--- config.mk ---
export PLATFORM = asap7
export DESIGN_NAME = rhd_spi_master
export DESIGN_NICKNAME = d
export VERILOG_FILES = /design/src/rtl/rhd_pkg.sv /design/src/rtl/rhd_sclk_timer.sv /design/src/rtl/rhd_spi_master.sv
export SDC_FILE = /design/constraint.sdc
export NUM_CORES = 1
export LEC_CHECK = 0
export BUFFER_PORTS_ARGS = -buffer_cell BUFx4_ASAP7_75t_R
export CAP_MARGIN = 20
export CORE_UTILIZATION = 63
export CORNER = BC
export CTS_CLUSTER_DIAMETER = 5
export CTS_CLUSTER_SIZE = 10
export DETAILED_ROUTE_END_ITERATION = 8
export PLACE_DENSITY_LB_ADDON = 0.05
export SLEW_MARGIN = 5
export SYNTH_ARGS = -nofsm -noshare
export SYNTH_HDL_FRONTEND = slang
export SYNTH_HIERARCHICAL = 1
export SYNTH_MINIMUM_KEEP_SIZE = 0
export SYNTH_SLANG_ARGS = --single-unit
--- constraint.sdc ---
# times in ps, capacitances in fF
create_clock -name clk -period 700 [get_ports clk]
set_input_delay 70 -clock clk [delete_from_list [all_inputs] [get_ports clk]]
set_output_delay 70 -clock clk [all_outputs]
set_load 0.5 [all_outputs]
--- src/rtl/rhd_pkg.sv ---
// Shared types and constants for the RHD headstage SPI link.
package rhd_pkg;

    localparam int RHD_FRAME_BITS  = 16;
    localparam int RHD_NUM_STREAMS = 2;
    localparam int RHD_BIT_W       = $clog2(RHD_FRAME_BITS);

    typedef enum logic [2:0] {
        ST_IDLE,
        ST_CS_SETUP,
        ST_SHIFT,
        ST_CS_HOLD,
        ST_CS_GAP
    } rhd_state_e;

    function automatic int rhd_max(input int a, input int b);
        return (a > b) ? a : b;
    endfunction

endpackage

--- src/rtl/rhd_sclk_timer.sv ---
// SCLK generator: phase counter within one SCLK period plus the strobes the
// frame FSM needs. Phase 0 is the first SCLK-high cycle of a period.
module rhd_sclk_timer #(
    parameter int HALF_PERIOD     = 4,
    parameter int SAMPLE_A_OFFSET = 7,
    parameter int SAMPLE_B_OFFSET = 3
) (
    input  logic clk,
    input  logic rstn,
    input  logic start_i,
    input  logic last_i,
    output logic sclk_o,
    output logic fall_o,
    output logic period_end_o,
    output logic sample_a_o,
    output logic sample_b_o
);
    localparam int PERIOD = 2 * HALF_PERIOD;
    localparam int PH_W   = $clog2(PERIOD);

    logic [PH_W-1:0] phase_q;
    logic            active_q;
    logic            sclk_q;
    logic            phase_last;

    assign phase_last = (phase_q == PH_W'(PERIOD - 1));

    always_ff @(posedge clk or negedge rstn) begin
        if (!rstn) begin
            phase_q  <= '0;
            active_q <= 1'b0;
            sclk_q   <= 1'b0;
        end else if (start_i) begin
            phase_q  <= '0;
            active_q <= 1'b1;
            sclk_q   <= 1'b1;
        end else if (active_q) begin
            if (phase_last) begin
                phase_q <= '0;
                // Stopping after the final period keeps SCLK low on exit.
                if (last_i) begin
                    active_q <= 1'b0;
                    sclk_q   <= 1'b0;
                end else begin
                    sclk_q   <= 1'b1;
                end
            end else begin
                phase_q <= phase_q + PH_W'(1);
                sclk_q  <= (phase_q < PH_W'(HALF_PERIOD - 1));
            end
        end
    end

    assign sclk_o       = sclk_q;
    assign fall_o       = active_q && (phase_q == PH_W'(HALF_PERIOD));
    assign period_end_o = active_q && phase_last;
    assign sample_a_o   = active_q && (phase_q == PH_W'(SAMPLE_A_OFFSET));
    assign sample_b_o   = active_q && (phase_q == PH_W'(SAMPLE_B_OFFSET));

endmodule

--- src/rtl/rhd_spi_master.sv ---
// Host-side SPI master: sends one 16-bit command per frame and captures two
// interleaved 16-bit result words (A and B) from MISO.
module rhd_spi_master
    import rhd_pkg::*;
#(
    parameter int HALF_PERIOD     = 4,
    parameter int SAMPLE_A_OFFSET = 7,
    parameter int SAMPLE_B_OFFSET = 3,
    parameter int CS_SETUP_CYCLES = 2,
    parameter int CS_HOLD_CYCLES  = 2,
    parameter int CS_GAP_CYCLES   = 4
) (
    input  logic                      clk,
    input  logic                      rstn,
    input  logic                      cmd_valid,
    input  logic [RHD_FRAME_BITS-1:0] cmd_data,
    output logic                      cmd_ready,
    output logic                      CS,
    output logic                      SCLK,
    output logic                      MOSI,
    input  logic                      MISO,
    output logic                      rx_valid,
    output logic [RHD_FRAME_BITS-1:0] rx_data_a,
    output logic [RHD_FRAME_BITS-1:0] rx_data_b,
    output logic                      busy
);
    localparam int CNT_MAX = rhd_max(CS_SETUP_CYCLES, rhd_max(CS_HOLD_CYCLES - 1, CS_GAP_CYCLES - 1));
    localparam int CNT_W   = (CNT_MAX < 1) ? 1 : $clog2(CNT_MAX + 1);

    rhd_state_e                state_q;
    logic [CNT_W-1:0]          cnt_q;
    logic [RHD_BIT_W-1:0]      bit_q;
    logic [RHD_FRAME_BITS-1:0] cmd_sh_q;
    logic [RHD_FRAME_BITS-1:0] rx_a_sh_q;
    logic [RHD_FRAME_BITS-1:0] rx_b_sh_q;
    logic                      cs_q;
    logic                      mosi_q;
    logic                      rx_valid_q;
    logic [RHD_FRAME_BITS-1:0] rx_a_q;
    logic [RHD_FRAME_BITS-1:0] rx_b_q;

    logic tmr_start, tmr_fall, tmr_period_end, tmr_sample_a, tmr_sample_b;

    // The accept cycle already drives CS low with MSB on MOSI, so setup ends
    // one count later than CS_SETUP_CYCLES-1 to give 1+setup cycles before SCLK.
    assign tmr_start = (state_q == ST_CS_SETUP) && (cnt_q == CNT_W'(CS_SETUP_CYCLES));

    rhd_sclk_timer #(
        .HALF_PERIOD    (HALF_PERIOD),
        .SAMPLE_A_OFFSET(SAMPLE_A_OFFSET),
        .SAMPLE_B_OFFSET(SAMPLE_B_OFFSET)
    ) u_timer (
        .clk         (clk),
        .rstn        (rstn),
        .start_i     (tmr_start),
        .last_i      (bit_q == '0),
        .sclk_o      (SCLK),
        .fall_o      (tmr_fall),
        .period_end_o(tmr_period_end),
        .sample_a_o  (tmr_sample_a),
        .sample_b_o  (tmr_sample_b)
    );

    always_ff @(posedge clk or negedge rstn) begin
        if (!rstn) begin
            state_q    <= ST_IDLE;
            cnt_q      <= '0;
            bit_q      <= '0;
            cmd_sh_q   <= '0;
            rx_a_sh_q  <= '0;
            rx_b_sh_q  <= '0;
            cs_q       <= 1'b1;
            mosi_q     <= 1'b0;
            rx_valid_q <= 1'b0;
            rx_a_q     <= '0;
            rx_b_q     <= '0;
        end else begin
            rx_valid_q <= 1'b0;
            case (state_q)
                ST_IDLE: begin
                    if (cmd_valid) begin
                        cmd_sh_q <= cmd_data;
                        cs_q     <= 1'b0;
                        mosi_q   <= cmd_data[RHD_FRAME_BITS-1];
                        cnt_q    <= '0;
                        state_q  <= ST_CS_SETUP;
                    end
                end
                ST_CS_SETUP: begin
                    if (tmr_start) begin
                        bit_q   <= RHD_BIT_W'(RHD_FRAME_BITS - 1);
                        cnt_q   <= '0;
                        state_q <= ST_SHIFT;
                    end else begin
                        cnt_q <= cnt_q + CNT_W'(1);
                    end
                end
                ST_SHIFT: begin
                    if (tmr_sample_a) rx_a_sh_q[bit_q] <= MISO;
                    if (tmr_sample_b) rx_b_sh_q[bit_q] <= MISO;
                    if (tmr_fall && (bit_q != '0)) mosi_q <= cmd_sh_q[bit_q - RHD_BIT_W'(1)];
                    if (tmr_period_end) begin
                        if (bit_q == '0) begin
                            cnt_q   <= '0;
                            state_q <= ST_CS_HOLD;
                        end else begin
                            bit_q <= bit_q - RHD_BIT_W'(1);
                        end
                    end
                end
                ST_CS_HOLD: begin
                    if (cnt_q == CNT_W'(CS_HOLD_CYCLES - 1)) begin
                        cs_q       <= 1'b1;
                        mosi_q     <= 1'b0;
                        rx_a_q     <= rx_a_sh_q;
                        rx_b_q     <= rx_b_sh_q;
                        rx_valid_q <= 1'b1;
                        cnt_q      <= '0;
                        state_q    <= ST_CS_GAP;
                    end else begin
                        cnt_q <= cnt_q + CNT_W'(1);
                    end
                end
                ST_CS_GAP: begin
                    if (cnt_q == CNT_W'(CS_GAP_CYCLES - 1)) begin
                        cnt_q   <= '0;
                        state_q <= ST_IDLE;
                    end else begin
                        cnt_q <= cnt_q + CNT_W'(1);
                    end
                end
                default: state_q <= ST_IDLE;
            endcase
        end
    end

    assign cmd_ready = (state_q == ST_IDLE);
    assign busy      = (state_q != ST_IDLE);
    assign CS        = cs_q;
    assign MOSI      = mosi_q;
    assign rx_valid  = rx_valid_q;
    assign rx_data_a = rx_a_q;
    assign rx_data_b = rx_b_q;

endmodule
Word level (Yosys, flattened, before mapping)
Index checks and enable logic that the tools add are counted.

word-level totals
  bits in registers = 97
  output and inout port bits = 38
  input port bits = 20
  logic and storage cells = 106

operators by class
  reduce and logical (&&, ||, !) cells = 24
  mux-type cells = 43
  eq/ne operators = 18
  magnitude comparators = 4
  add/subtract/negate cells = 3

operators with widths
  operator            number
  $bwmux 16           2
  $mux 3              9
  $mux 1              16
  $pmux 3 s5          1
  $ne 2x2->1 const B  7
  $mux 2              6
  $mux 4              3
  $reduce_and 4->1    3
  $lt 4x5->1 const B  2
  $pmux 2 s5          1
  $eq 3x2->1 const B  3
  $eq 3x3->1 const B  3
  $pmux 4 s2          1
  $reduce_and 2->1    4
  $logic_and 1x1->1   6
  $reduce_and 6->1    1
  $reduce_bool 2->1   3
  $reduce_bool 3->1   2
  $reduce_bool 5->1   1
  $bmux 1 s4          1
  $demux 1 s4         1
  $eq 2x2->1 const B  2
  $ge 4x1->1 const B  1
  $logic_not 4->1     1
  other kinds (12)    12

Longest topological paths before layout
Gate-level depths: netlist of run 1.

  word-level depth = 5
  gate-level depth with buffers = 10
  depth with buffers taken out = 7

Modules after synthesis
The synthesis of run 1 kept the hierarchy.

by module, submodules not included
  module          area each (um2)  sequential area each (um2)  cells each  instances
  rhd_spi_master  69.794           34.875                      497         1
  rhd_sclk_timer  3.907            1.895                       28          1

Least setup slack after synthesis of run 1
No wires, ideal clock.

  path kind = register to register
  start = reg u_timer.active_q
  end = reg rx_a_sh_q[15]
  data required time = 694.8 ps
  stages on the path, launching flop included = 11
  path slack = 464.4 ps
  path buffers = 3
  clock period less this slack = 235.6 ps
  library setup time = 5.2 ps
  arrival = 230.4 ps
  cells stage by stage = DFFASRHQNx1 OR3x2 NOR2x2 BUFx2 INVx1 OR3x1 BUFx6f OR3x1 BUFx6f OR3x1 AO21x2

between the ends
  longest elaborated chain between the ends = 2

RTL lines
  item                               line                  RTL
  start, declared                    rhd_sclk_timer.sv:22  logic active_q;
  start signal, assigned             rhd_sclk_timer.sv:31  active_q <= 1'b0;
  start signal, assigned             rhd_sclk_timer.sv:35  active_q <= 1'b1;
  start signal, assigned             rhd_sclk_timer.sv:42  active_q <= 1'b0;
  $logic_and 1x1->1                  --
  net tmr_period_end                 rhd_spi_master.sv:42  logic tmr_start, tmr_fall, tmr_period_end, tmr_sample_a, tmr_sample_b;
  $reduce_and 2->1 (no source line)  --
  end signal, assigned               rhd_spi_master.sv:70  rx_a_sh_q <= '0;
  end signal, assigned by index      rhd_spi_master.sv:99  if (tmr_sample_a) rx_a_sh_q[bit_q] <= MISO;
  end, declared                      rhd_spi_master.sv:34  logic [RHD_FRAME_BITS-1:0] rx_a_sh_q;

The timed path passes the listed nets, and every way through them passes these cells.
A chain may end at the register's enable or synchronous reset.

Worst setup path in the final report of run 1
  start = reg state_q[0]
  end = reg rx_a_q[0] (netlist: rx_data_a[0])

between the ends
  longest elaborated chain between the ends = 2

RTL lines
  item                               line                   RTL
  start, declared                    rhd_spi_master.sv:30   rhd_state_e state_q;
  start signal, assigned             rhd_spi_master.sv:66   state_q <= ST_IDLE;
  start signal, assigned             rhd_spi_master.sv:86   state_q <= ST_CS_SETUP;
  start signal, assigned             rhd_spi_master.sv:93   state_q <= ST_SHIFT;
  $eq 3x2->1                         rhd_spi_master.sv:79   case (state_q)
  $reduce_and 2->1 (no source line)  --
  end signal, assigned               rhd_spi_master.sv:115  rx_a_q <= rx_a_sh_q;
  end, declared                      rhd_spi_master.sv:39   logic [RHD_FRAME_BITS-1:0] rx_a_q;

Every way passes these cells.

==> impl_metrics.json, run 1 <==
{
  "min_from": "cmd_data[11]",
  "crit_top_cell": "NAND2x1",
  "place.gp.congestion": 0.568,
  "post-cts-setup-buffers": 0,
  "status": "complete, no violations",
  "cts_buffer_depth": 2,
  "cts_tree": "built",
  "dp_hpwl_microns": 938,
  "synth_area_leaders": "DFFASRHQNx1 (50%), OA21x2 (7.1%), OR3x1 (5.8%), AO21x1 (5.0%), INVx1 (4.7%)",
  "switching_share_pct": 28.8,
  "finalWirelength_microns": 1340,
  "slowest_delay_ps": 66,
  "power_frac_clock_pct": 44.4,
  "power.switching_uw": 78.6,
  "hold_depth": 2,
  "p_seq_share_pct": 49.7,
  "r2r_cells": 6,
  "rsz0062_at_grt": "false",
  "fin_crit_ps": 326,
  "grt_pass1_vias": 4580,
  "crit_family": "simple AND/OR/NAND/NOR gates",
  "p_total_uw": 273,
  "synth-seq-area-share_pct": 49.9,
  "synthesis.area_sq_um": 73.7,
  "synth_area_per_cell_sq_um": 0.140,
  "vias_per_cell": 6.89,
  "setup_tns_ps": 0,
  "antenna_left": 0,
  "cellLeakagePower_nw": 45.9,
  "routedWlPerCell_microns": 1.81,
  "drtIter0Drc": 111,
  "ys_seq_elements": 97,
  "timing.rr.start": "state_q[0]$_DFFE_PN0P_",
  "layout-drive-gt1-share_pct": 26.4,
  "intPower_uw": 194,
  "grt_pass1_wl_microns": 2180,
  "yosysWarnings": 33,
  "cts_resized": 0,
  "numCtsBuffers": 9,
  "worst_ir_drop_vdd_v": 0.00196,
  "die_h_microns": 12.8,
  "dp.cells": 722,
  "track_usage_pct": 10.1,
  "cp_num_buf_inv": 2,
  "hold_viol_final": 0,
  "die_area_sq_um": 164,
  "cap_violations": 0,
  "r2r-end": "rx_data_a[0]$_DFFE_PN0P_",
  "setup_viol": 0,
  "critical_path_class": "flip-flop to flip-flop",
  "layoutNonFillerInstCount": 736,
  "rows": 39,
  "fmax_mhz": 3070,
  "clock-sinks": 97,
  "drc": 0,
  "relSlewSlack_pct": 42.8,
  "start_util_pct": 65.1,
  "core-area_sq_um": 113,
  "h-tree-depth": 3,
  "syn_inst": 525,
  "final_max_slew_viol_count": 0,
  "cts.reportedPaths.clkPinSlew_ps": 21,
  "arrival_ps": 361,
  "p_per_area_nw_per_um2": 3220,
  "yosysMostFrequentCell": "DFFASRHQNx1",
  "io_buffer_count": 57,
  "cts_root_buf": "BUFx4",
  "period_share_pct": 46.5,
  "endpoint_kind": "flip-flop",
  "grt.overflow.total": 0,
  "min_to": "cmd_sh_q[11]$_DFFE_PN0P_",
  "comb_power_share_pct": 6.0,
  "io_pins": 58,
  "cp_slowest_cell": "DFFASRHQNx1",
  "grt_max_degree": 98,
  "crit_required_ps": 735,
  "synth.distinct_cells": 34,
  "async_reset_ff_share_pct": 100,
  "syn_to_final_growth_pct": 14.8,
  "crit_chain": "INVx1, NAND2x1, NOR2x1, BUFx3, NAND2x1, OA21x2",
  "synth_common_cells": "DFFASRHQNx1 (97), INVx1 (79), OA21x2 (51)",
  "critPathMaxFanout": 39,
  "synth_top_area_cell": "DFFASRHQNx1",
  "diodes": 0,
  "clock_latency_ps": 49,
  "fin_skew_ps": 3.74,
  "dr.pass1.iters": 3,
  "rrSetupSlack_ps": 374,
  "fin_hold_ws_ps": 37.2,
  "final_util_pct": 74.8,
  "fp.dieW_microns": 12.8,
  "postCtsHoldBufs": 0,
  "vias": 5071,
  "min_path_type": "primary input to flip-flop",
  "fill_cells": 575,
  "netlist.area_leader.share_pct": 49.9,
  "start_kind": "flip-flop",
  "nets": 675,
  "worst_pin_slew_ps": 183,
  "synthFlopType": "DFFASRHQNx1"
}
-- layout make-up --
cell class | instances | area (sq um) | area share (%)
tie | 97 | 4.24 | 5.01
inverter | 79 | 3.46 | 4.08
tap | 78 | 2.27 | 2.69
clock buffer | 12 | 1.50 | 1.77
clock inverter | 2 | 0.146 | 0.172
multi-input combinational | 313 | 30.3 | 35.8
timing repair buffer | 58 | 5.90 | 6.98
sequential | 97 | 36.8 | 43.5
-- cell usage in the layout, fill, tap and decap left out --
cell type,synthesis,layout
INVx1,79,79
OR3x1,49,49
OA31x2,2,2
AO221x2,1,1
AND4x1,17,17
AOI21x1,8,8
BUFx8,0,2
INVx3,0,2
AND3x1,12,12
AOI22x1,1,1
AOI211x1,2,2
OAI21x1,9,9
BUFx3,3,1
XOR2x2,1,1
NOR3x1,1,1
OR3x2,3,3
OA211x2,4,4
OAI22x1,1,1
AO21x1,42,42
OR2x2,11,11
BUFx12,0,1
NAND2x2,1,1
OA21x2,51,51
NOR2x1,23,23
TIEHIx1,2,97
AO21x2,1,1
OR4x1,10,10
NAND2x1,33,33
AO221x1,1,1
NOR2x2,1,1
AND2x2,24,24
DFFASRHQNx1,97,97
OA22x2,2,2
BUFx4,0,66
AO32x1,2,2
-- sequential cells by signal, indices dropped and copies added, names as in the netlist, 2 cells and up --
register	flops
rx_b_sh_q	16
bit_q	4
rx_data_b	16
cnt_q	2
u_timer/phase_q	3
rx_a_sh_q	16
cmd_sh_q	16
rx_data_a	16
state_q	3
-- worst max-delay path by stage --
stage	start	end	slack, ps	cells after the start
6_report	state_q[0]$_DFFE_PN0P_	rx_data_a[0]$_DFFE_PN0P_	374	6
5_1_grt	state_q[0]$_DFFE_PN0P_	rx_data_a[13]$_DFFE_PN0P_	372	6
4_1_cts	state_q[0]$_DFFE_PN0P_	rx_data_a[13]$_DFFE_PN0P_	387	6
3_5_place_dp	state_q[0]$_DFFE_PN0P_	rx_data_a[13]$_DFFE_PN0P_	390	6
3_3_place_gp	state_q[0]$_DFFE_PN0P_	rx_data_a[0]$_DFFE_PN0P_	399	6
2_1_floorplan	u_timer/active_q$_DFF_PN0_	rx_a_sh_q[15]$_DFFE_PN0P_	464	10
-- power by group through the flow --
stage / Combinational (mW) / Sequential (mW) / Clock (mW)
global route: 0.0175 / 0.135 / 0.127
CTS: 0.0161 / 0.135 / 0.121
global placement: 0.0159 / 0.140 / 0
detailed placement: 0.0161 / 0.140 / 0
floorplan: 0.00805 / 0.139 / 0
finish: 0.0163 / 0.135 / 0.121
-- logic make-up (layout without fill, tap and decap cells) --
family | count (synthesis) | after routing | synth area share [%]
compound gates | 127 | 127 | 18.1
simple gates | 185 | 185 | 22.8
buf+inv | 113 | 151 | 8.86
flops | 97 | 97 | 49.9
xor+xnor | 1 | 1 | 0.218
other cells | 2 | 97 | 0.119
-- layer usage --
layer	track usage [%]	up-vias	share of wire [%]	routed length [microns]
M5	2.96	0	2.6	35
M6	0	0	0	0
M2	22.9	2776	34	460
M1	-	1890	-	-
M4	2.84	51	11	151
M3	20.9	354	51	686
M7	0	-	0	0
-- metrics by stage --
step	cell area (sq um)	setup slack (ps)
floorplan	77.9	464
finish	84.6	374
global placement	83.0	399
detailed placement	83.0	390
CTS	84.6	387
global route	84.6	372
(Power assumes the default switching activity.)
==> run 2, diff against run 1 <==
--- a/config.mk
+++ b/config.mk
@@ -7,7 +7,7 @@
 export LEC_CHECK = 0
 export BUFFER_PORTS_ARGS = -buffer_cell BUFx4_ASAP7_75t_R
 export CAP_MARGIN = 20
-export CORE_UTILIZATION = 63
+export CORE_UTILIZATION = 59
 export CORNER = BC
 export CTS_CLUSTER_DIAMETER = 5
 export CTS_CLUSTER_SIZE = 10
==> constraint.sdc (replaced) <==
# times in ps, capacitances in fF
create_clock -name clk -period 330 [get_ports clk]
set_input_delay 33 -clock clk [delete_from_list [all_inputs] [get_ports clk]]
set_output_delay 33 -clock clk [all_outputs]
set_load 0.5 [all_outputs]
==> run 2 against run 1 <==
Effect of this change:
- clock-buffer cell count up 1
- cell area up 2.5%
- clock skew decreased by 0.52 ps
- global-route usage is 0.71 points lower
- worst setup slack got worse by 290 ps
- sequential share of layout area shrank 1.1 points
- power increased by 120%
- fmax increased by 33%
- worst hold slack got worse by 36 ps
- core utilization is 4.4 points lower
- routed wire length fell by 1.8%
- highest routed layer unchanged
==> impl_metrics.json, run 2 (same netlist as run 1, synthesis figures left out) <==
{
  "rsz0062_at_grt": "false",
  "cap_violations": 0,
  "layoutNonFillerInstCount": 764,
  "start_kind": "flip-flop",
  "rows": 41,
  "grt_pass1_vias": 4669,
  "cts_buffer_depth": 2,
  "syn_to_final_growth_pct": 17.6,
  "dr.pass1.iters": 4,
  "fp.dieW_microns": 13.2,
  "fin_crit_ps": 244,
  "fin_ws_ps": 85.8,
  "layout_common_cells": "DFFASRHQNx1 (97), TIEHIx1 (97), INVx1 (79), BUFx4 (66), OA21x2 (51)",
  "cp_slowest_cell": "DFFASRHQNx1",
  "endpoint_kind": "flip-flop",
  "start_util_pct": 59.9,
  "io_buffer_count": 57,
  "post-cts-setup-buffers": 0,
  "grt_pass1_wl_microns": 2160,
  "worst_pin_slew_ps": 142,
  "nets": 697,
  "track_usage_pct": 9.41,
  "numCtsBuffers": 9,
  "die_area_sq_um": 174,
  "final_util_pct": 70.4,
  "pre_cts_ws_ps": 91.0,
  "period_share_pct": 74.0,
  "vias": 5003,
  "routedWlPerCell_microns": 1.72,
  "cts.reportedPaths.clkPinSlew_ps": 21,
  "final_max_slew_viol_count": 0,
  "critical_path_class": "flip-flop to flip-flop",
  "relSlewSlack_pct": 55.6,
  "antenna_left": 0,
  "fin_skew_ps": 3.21,
  "die_h_microns": 13.2,
  "p_per_area_nw_per_um2": 6970,
  "grt_max_degree": 72,
  "hold_viol_final": 0,
  "cts_root_buf": "BUFx4",
  "arrival_ps": 281,
  "setup_tns_ps": 0,
  "h-tree-depth": 3,
  "vias_per_cell": 6.55,
  "dp_hpwl_microns": 939,
  "layout-drive-gt1-share_pct": 29.0,
  "core-area_sq_um": 123,
  "clock-sinks": 97,
  "drtIter0Drc": 118,
  "cts_tree": "built",
  "setup_viol": 0,
  "drc": 0,
  "critPathMaxFanout": 10,
  "crit_chain": "OR3x2, NOR2x2, INVx1, OR3x1, OR3x1, OAI21x1, AND2x2",
  "dp.cells": 732,
  "finalWirelength_microns": 1310,
  "grt.overflow.total": 0,
  "crit_top_cell": "OR3x1",
  "slowest_delay_ps": 57,
  "io_pins": 58,
  "place.gp.congestion": 0.558,
  "fmax_mhz": 4090,
  "diodes": 0,
  "worst_ir_drop_vdd_v": 0.00488,
  "crit_required_ps": 366,
  "clock_latency_ps": 49,
  "status": "complete, no violations",
  "cellLeakagePower_nw": 47.6,
  "min_path_type": "primary input to async pin"
}
-- run 2: cell types whose count changed in the layout (fill, tap and decap cells not counted), sizes merged --
| cell | before | now |
|---|---|---|
| BUF | 70 | 93 |
| INV | 81 | 82 |
-- run 2: power breakdown --
group,leakage (nW),switching (mW),internal [mW],total (mW)
clock,1.52,0.150,0.129,0.279
sequential,10.6,0.00188,0.285,0.287
combinational,35.5,0.0257,0.0133,0.0390
-- run 2: layer usage --
layer / vias up / routed length (microns) / global-route usage (%)
M7: - / 0 / 0
M6: 0 / 0 / 0
M5: 0 / 38 / 3.19
M4: 42 / 100 / 2.33
M3: 292 / 676 / 19.3
M2: 2733 / 495 / 21.5
M1: 1936 / - / -
-- run 2: final cells by class --
type	instances	area [sq um]
sequential	97	36.8
fill	645	36.4
multi-input combinational	313	30.3
timing repair buffer	80	7.65
tie	97	4.24
inverter	79	3.46
tap	82	2.39
clock buffer	13	1.63
clock inverter	3	0.248
-- run 2: final timing paths --
| check | from | to | slack (ps) | cells past startpoint |
|---|---|---|---|---|
| hold / removal | rstn | rx_data_b[4]$_DFFE_PN0P_ | 1 | 1 |
| hold reg to reg | rx_b_sh_q[10]$_DFFE_PN0P_ | rx_b_sh_q[10]$_DFFE_PN0P_ | 48 | 2 |
| setup reg to reg | u_timer/active_q$_DFF_PN0_ | rx_a_sh_q[7]$_DFFE_PN0P_ | 86 | 7 |
| max in group asynchronous | rstn | rx_data_a[4]$_DFFE_PN0P_ | 254 | 2 |
| min in group clk | cmd_data[10] | cmd_sh_q[10]$_DFFE_PN0P_ | 11 | 3 |
| setup / recovery | u_timer/active_q$_DFF_PN0_ | rx_a_sh_q[7]$_DFFE_PN0P_ | 86 | 7 |
-- run 2: critical path, delay by kind of cell, from the launching register on --
kind | cells | cell delay (ps)
AO/OA/AOI/OAI | 1 | 15
buffers and inverters | 1 | 7
flip-flops | 1 | 57
AND/OR/NAND/NOR | 5 | 149
-- run 2: through the flow --
| step | total power [mW] | instance area [sq um] | hold slack, ps |
|---|---|---|---|
| floorplan | 0.313 | 77.9 | 7.21 |
| global placement | 0.330 | 83.7 | 47.9 |
| detailed placement | 0.331 | 83.7 | 48.3 |
| CTS | 0.606 | 86.7 | 6.68 |
| global route | 0.622 | 86.7 | 2.24 |
| finish | 0.604 | 86.7 | 1.05 |
-- run 2: timing repair --
| item | CTS | global route |
|---|---|---|
| resized for setup | 0 | 0 |
| hold buffers | 16 | 0 |
| hold endpoints to repair | 16 | 0 |
==> run 3, diff against run 2 <==
--- a/config.mk
+++ b/config.mk
@@ -7,7 +7,7 @@
 export LEC_CHECK = 0
 export BUFFER_PORTS_ARGS = -buffer_cell BUFx4_ASAP7_75t_R
 export CAP_MARGIN = 20
-export CORE_UTILIZATION = 59
+export CORE_UTILIZATION = 54
 export CORNER = BC
 export CTS_CLUSTER_DIAMETER = 5
 export CTS_CLUSTER_SIZE = 10
==> constraint.sdc (replaced) <==
# times in ps, capacitances in fF
create_clock -name clk -period 200 [get_ports clk]
set_input_delay 20 -clock clk [delete_from_list [all_inputs] [get_ports clk]]
set_output_delay 20 -clock clk [all_outputs]
set_load 0.5 [all_outputs]
==> run 3 against run 2 <==
Effect of this change:
- the run now ends with negative setup slack unresolved
- critical path depth is 1 higher
- die area is 7.8% higher
- highest routed layer unchanged
- flip-flop and latch count stayed put
- sequential share of layout area is 2.3 points lower
- routed wire length is 9.2% higher
- via count is 6.2% higher
- register-to-register slack worse by 94 ps
- clock power is 60% higher
- worst hold slack better by 1.4 ps
- largest power group unchanged
==> impl_metrics.json, run 3 (same netlist as run 1, synthesis figures left out) <==
{
  "status": "complete, but fails checks",
  "failed_checks": "negative setup slack",
  "post-route-cell-area_sq_um": 91.7,
  "rsz0062_at_grt": "true",
  "worst_pin_slew_ps": 90.8,
  "rrSetupSlack_ps": -8,
  "post_dp_cell_area_sq_um": 86.6,
  "start_kind": "flip-flop",
  "relSlewSlack_pct": 71.6,
  "layoutNonFillerInstCount": 819,
  "io_pins": 58,
  "clock-sinks": 97,
  "wl_m3_microns": 732,
  "endpoint_kind": "flip-flop",
  "cap_violations": 0,
  "cellLeakagePower_nw": 54.0,
  "critical_path_class": "flip-flop to flip-flop",
  "p_per_area_nw_per_um2": 10800,
  "arrival_ps": 245,
  "setup_viol": 7,
  "intPower_uw": 696,
  "io_buffer_count": 57,
  "final_max_slew_viol_count": 0,
  "syn_to_final_growth_pct": 24.4,
  "worst_ir_drop_vdd_v": 0.00550,
  "wl_m2_microns": 538,
  "wl_m4_microns": 122,
  "rows": 42,
  "grt.overflow.total": 0,
  "finalWirelength_microns": 1430,
  "cts_tree": "built",
  "antenna_left": 0,
  "fin_skew_ps": 4.33,
  "fin_ws_ps": -8.09,
  "vias_per_cell": 6.49,
  "switching_share_pct": 29.9,
  "fill_cells": 711,
  "crit_required_ps": 237,
  "cts_root_buf": "BUFx4",
  "drc": 0,
  "setup_tns_ps": -20.2,
  "track_usage_pct": 9.52,
  "grt_max_degree": 39,
  "period_share_pct": 104,
  "power_frac_clock_pct": 44.9,
  "grt_pass1_vias": 4945,
  "pre_cts_ws_ps": -3.66,
  "hold_viol_final": 0,
  "cts_buffer_depth": 2,
  "min_path_type": "primary input to async pin",
  "power.switching_uw": 297,
  "clock_latency_ps": 51,
  "grt_pass1_wl_microns": 2350,
  "routedWlPerCell_microns": 1.75,
  "p_seq_share_pct": 47.6,
  "nets": 750,
  "vias": 5315,
  "die_area_sq_um": 187,
  "fmax_mhz": 4810,
  "dp_hpwl_microns": 1040,
  "cts.reportedPaths.clkPinSlew_ps": 21,
  "dp.cells": 762,
  "numCtsBuffers": 9,
  "layout_common_cells": "DFFASRHQNx1 (97), TIEHIx1 (97), INVx1 (77), BUFx4 (66), OA21x2 (51)",
  "core-area_sq_um": 132,
  "drtIter0Drc": 80,
  "layout-drive-gt1-share_pct": 34.7,
  "die_h_microns": 13.7,
  "final_util_pct": 69.6,
  "fin_hold_ws_ps": 2.42,
  "critPathMaxFanout": 5,
  "comb_power_share_pct": 7.5,
  "dr.pass1.iters": 4,
  "fin_crit_ps": 208,
  "diodes": 0,
  "place.gp.congestion": 0.565,
  "fp.dieW_microns": 13.7,
  "h-tree-depth": 3,
  "p_total_uw": 993,
  "start_util_pct": 56.0
}
==> run 3: changes by cell type in the layout (fill, tap and decap cells not counted), moves of 3 or more <==
cell	previous run	this run
BUFx3	6	31
BUFx6f	1	10
BUFx2	17	37
INVx4	0	3
==> run 3: layout make-up <==
cell class,count,area [sq um],area share (%)
Inverter,79,3.48,3.80
Tie cell,97,4.24,4.63
Timing Repair Buffer,133,12.5,13.7
Multi-Input combinational cell,313,30.4,33.2
Clock inverter,3,0.262,0.286
Tap cell,84,2.45,2.67
Clock buffer,13,1.53,1.67
Sequential cell,97,36.8,40.1
==> run 3: worst paths after layout <==
check,startpoint,endpoint,cells after the start
max,u_timer/phase_q[0]$_DFFE_PN0P_,rx_b_sh_q[3]$_DFFE_PN0P_,8
min,rstn,cmd_sh_q[12]$_DFFE_PN0P_,3
max reg2reg,u_timer/phase_q[0]$_DFFE_PN0P_,rx_b_sh_q[3]$_DFFE_PN0P_,8
min reg2reg,rx_a_sh_q[3]$_DFFE_PN0P_,rx_data_a[3]$_DFFE_PN0P_,2
max in group asynchronous,rstn,cmd_sh_q[15]$_DFFE_PN0P_,4
min in group clk,MISO,rx_b_sh_q[8]$_DFFE_PN0P_,2
==> run 3: power by group through the flow <==
stage | Clock, mW | Sequential, mW | Combinational (mW)
4_1_cts | 0.448 | 0.473 | 0.0739
2_1_floorplan | 0 | 0.488 | 0.0282
5_1_grt | 0.469 | 0.473 | 0.0798
3_3_place_gp | 0 | 0.488 | 0.0586
3_5_place_dp | 0 | 0.488 | 0.0592
6_report | 0.446 | 0.473 | 0.0750
==> run 3: critical path: stages, from the launching register on <==
cell	delay, ps
DFFASRHQNx1	45
OR3x2	32
NOR2x1	12
INVx1	7
OR3x2	28
BUFx3	17
OR4x1	26
NAND2x1	9
OA21x2	17
==> run 3: what timing repair did <==
action,CTS,global route
resized for setup,3,2
setup buffers,2,4
endpoints found under the hold margin,66,0
pin swaps,6,9
gates cloned,0,0
endpoints found under the setup margin,12,17
hold buffers,35,0
==> run 3: per-layer routing <==
metal  part of all wire, %  global-route usage, %  vias to the layer above
M7                       0                      0                        -
M6                       0                      0                        0
M5                     2.7                   3.17                        0
M4                     8.5                   2.50                       42
M3                      51                   19.4                      283
M2                      38                   21.5                     2948
M1                       -                      -                     2042
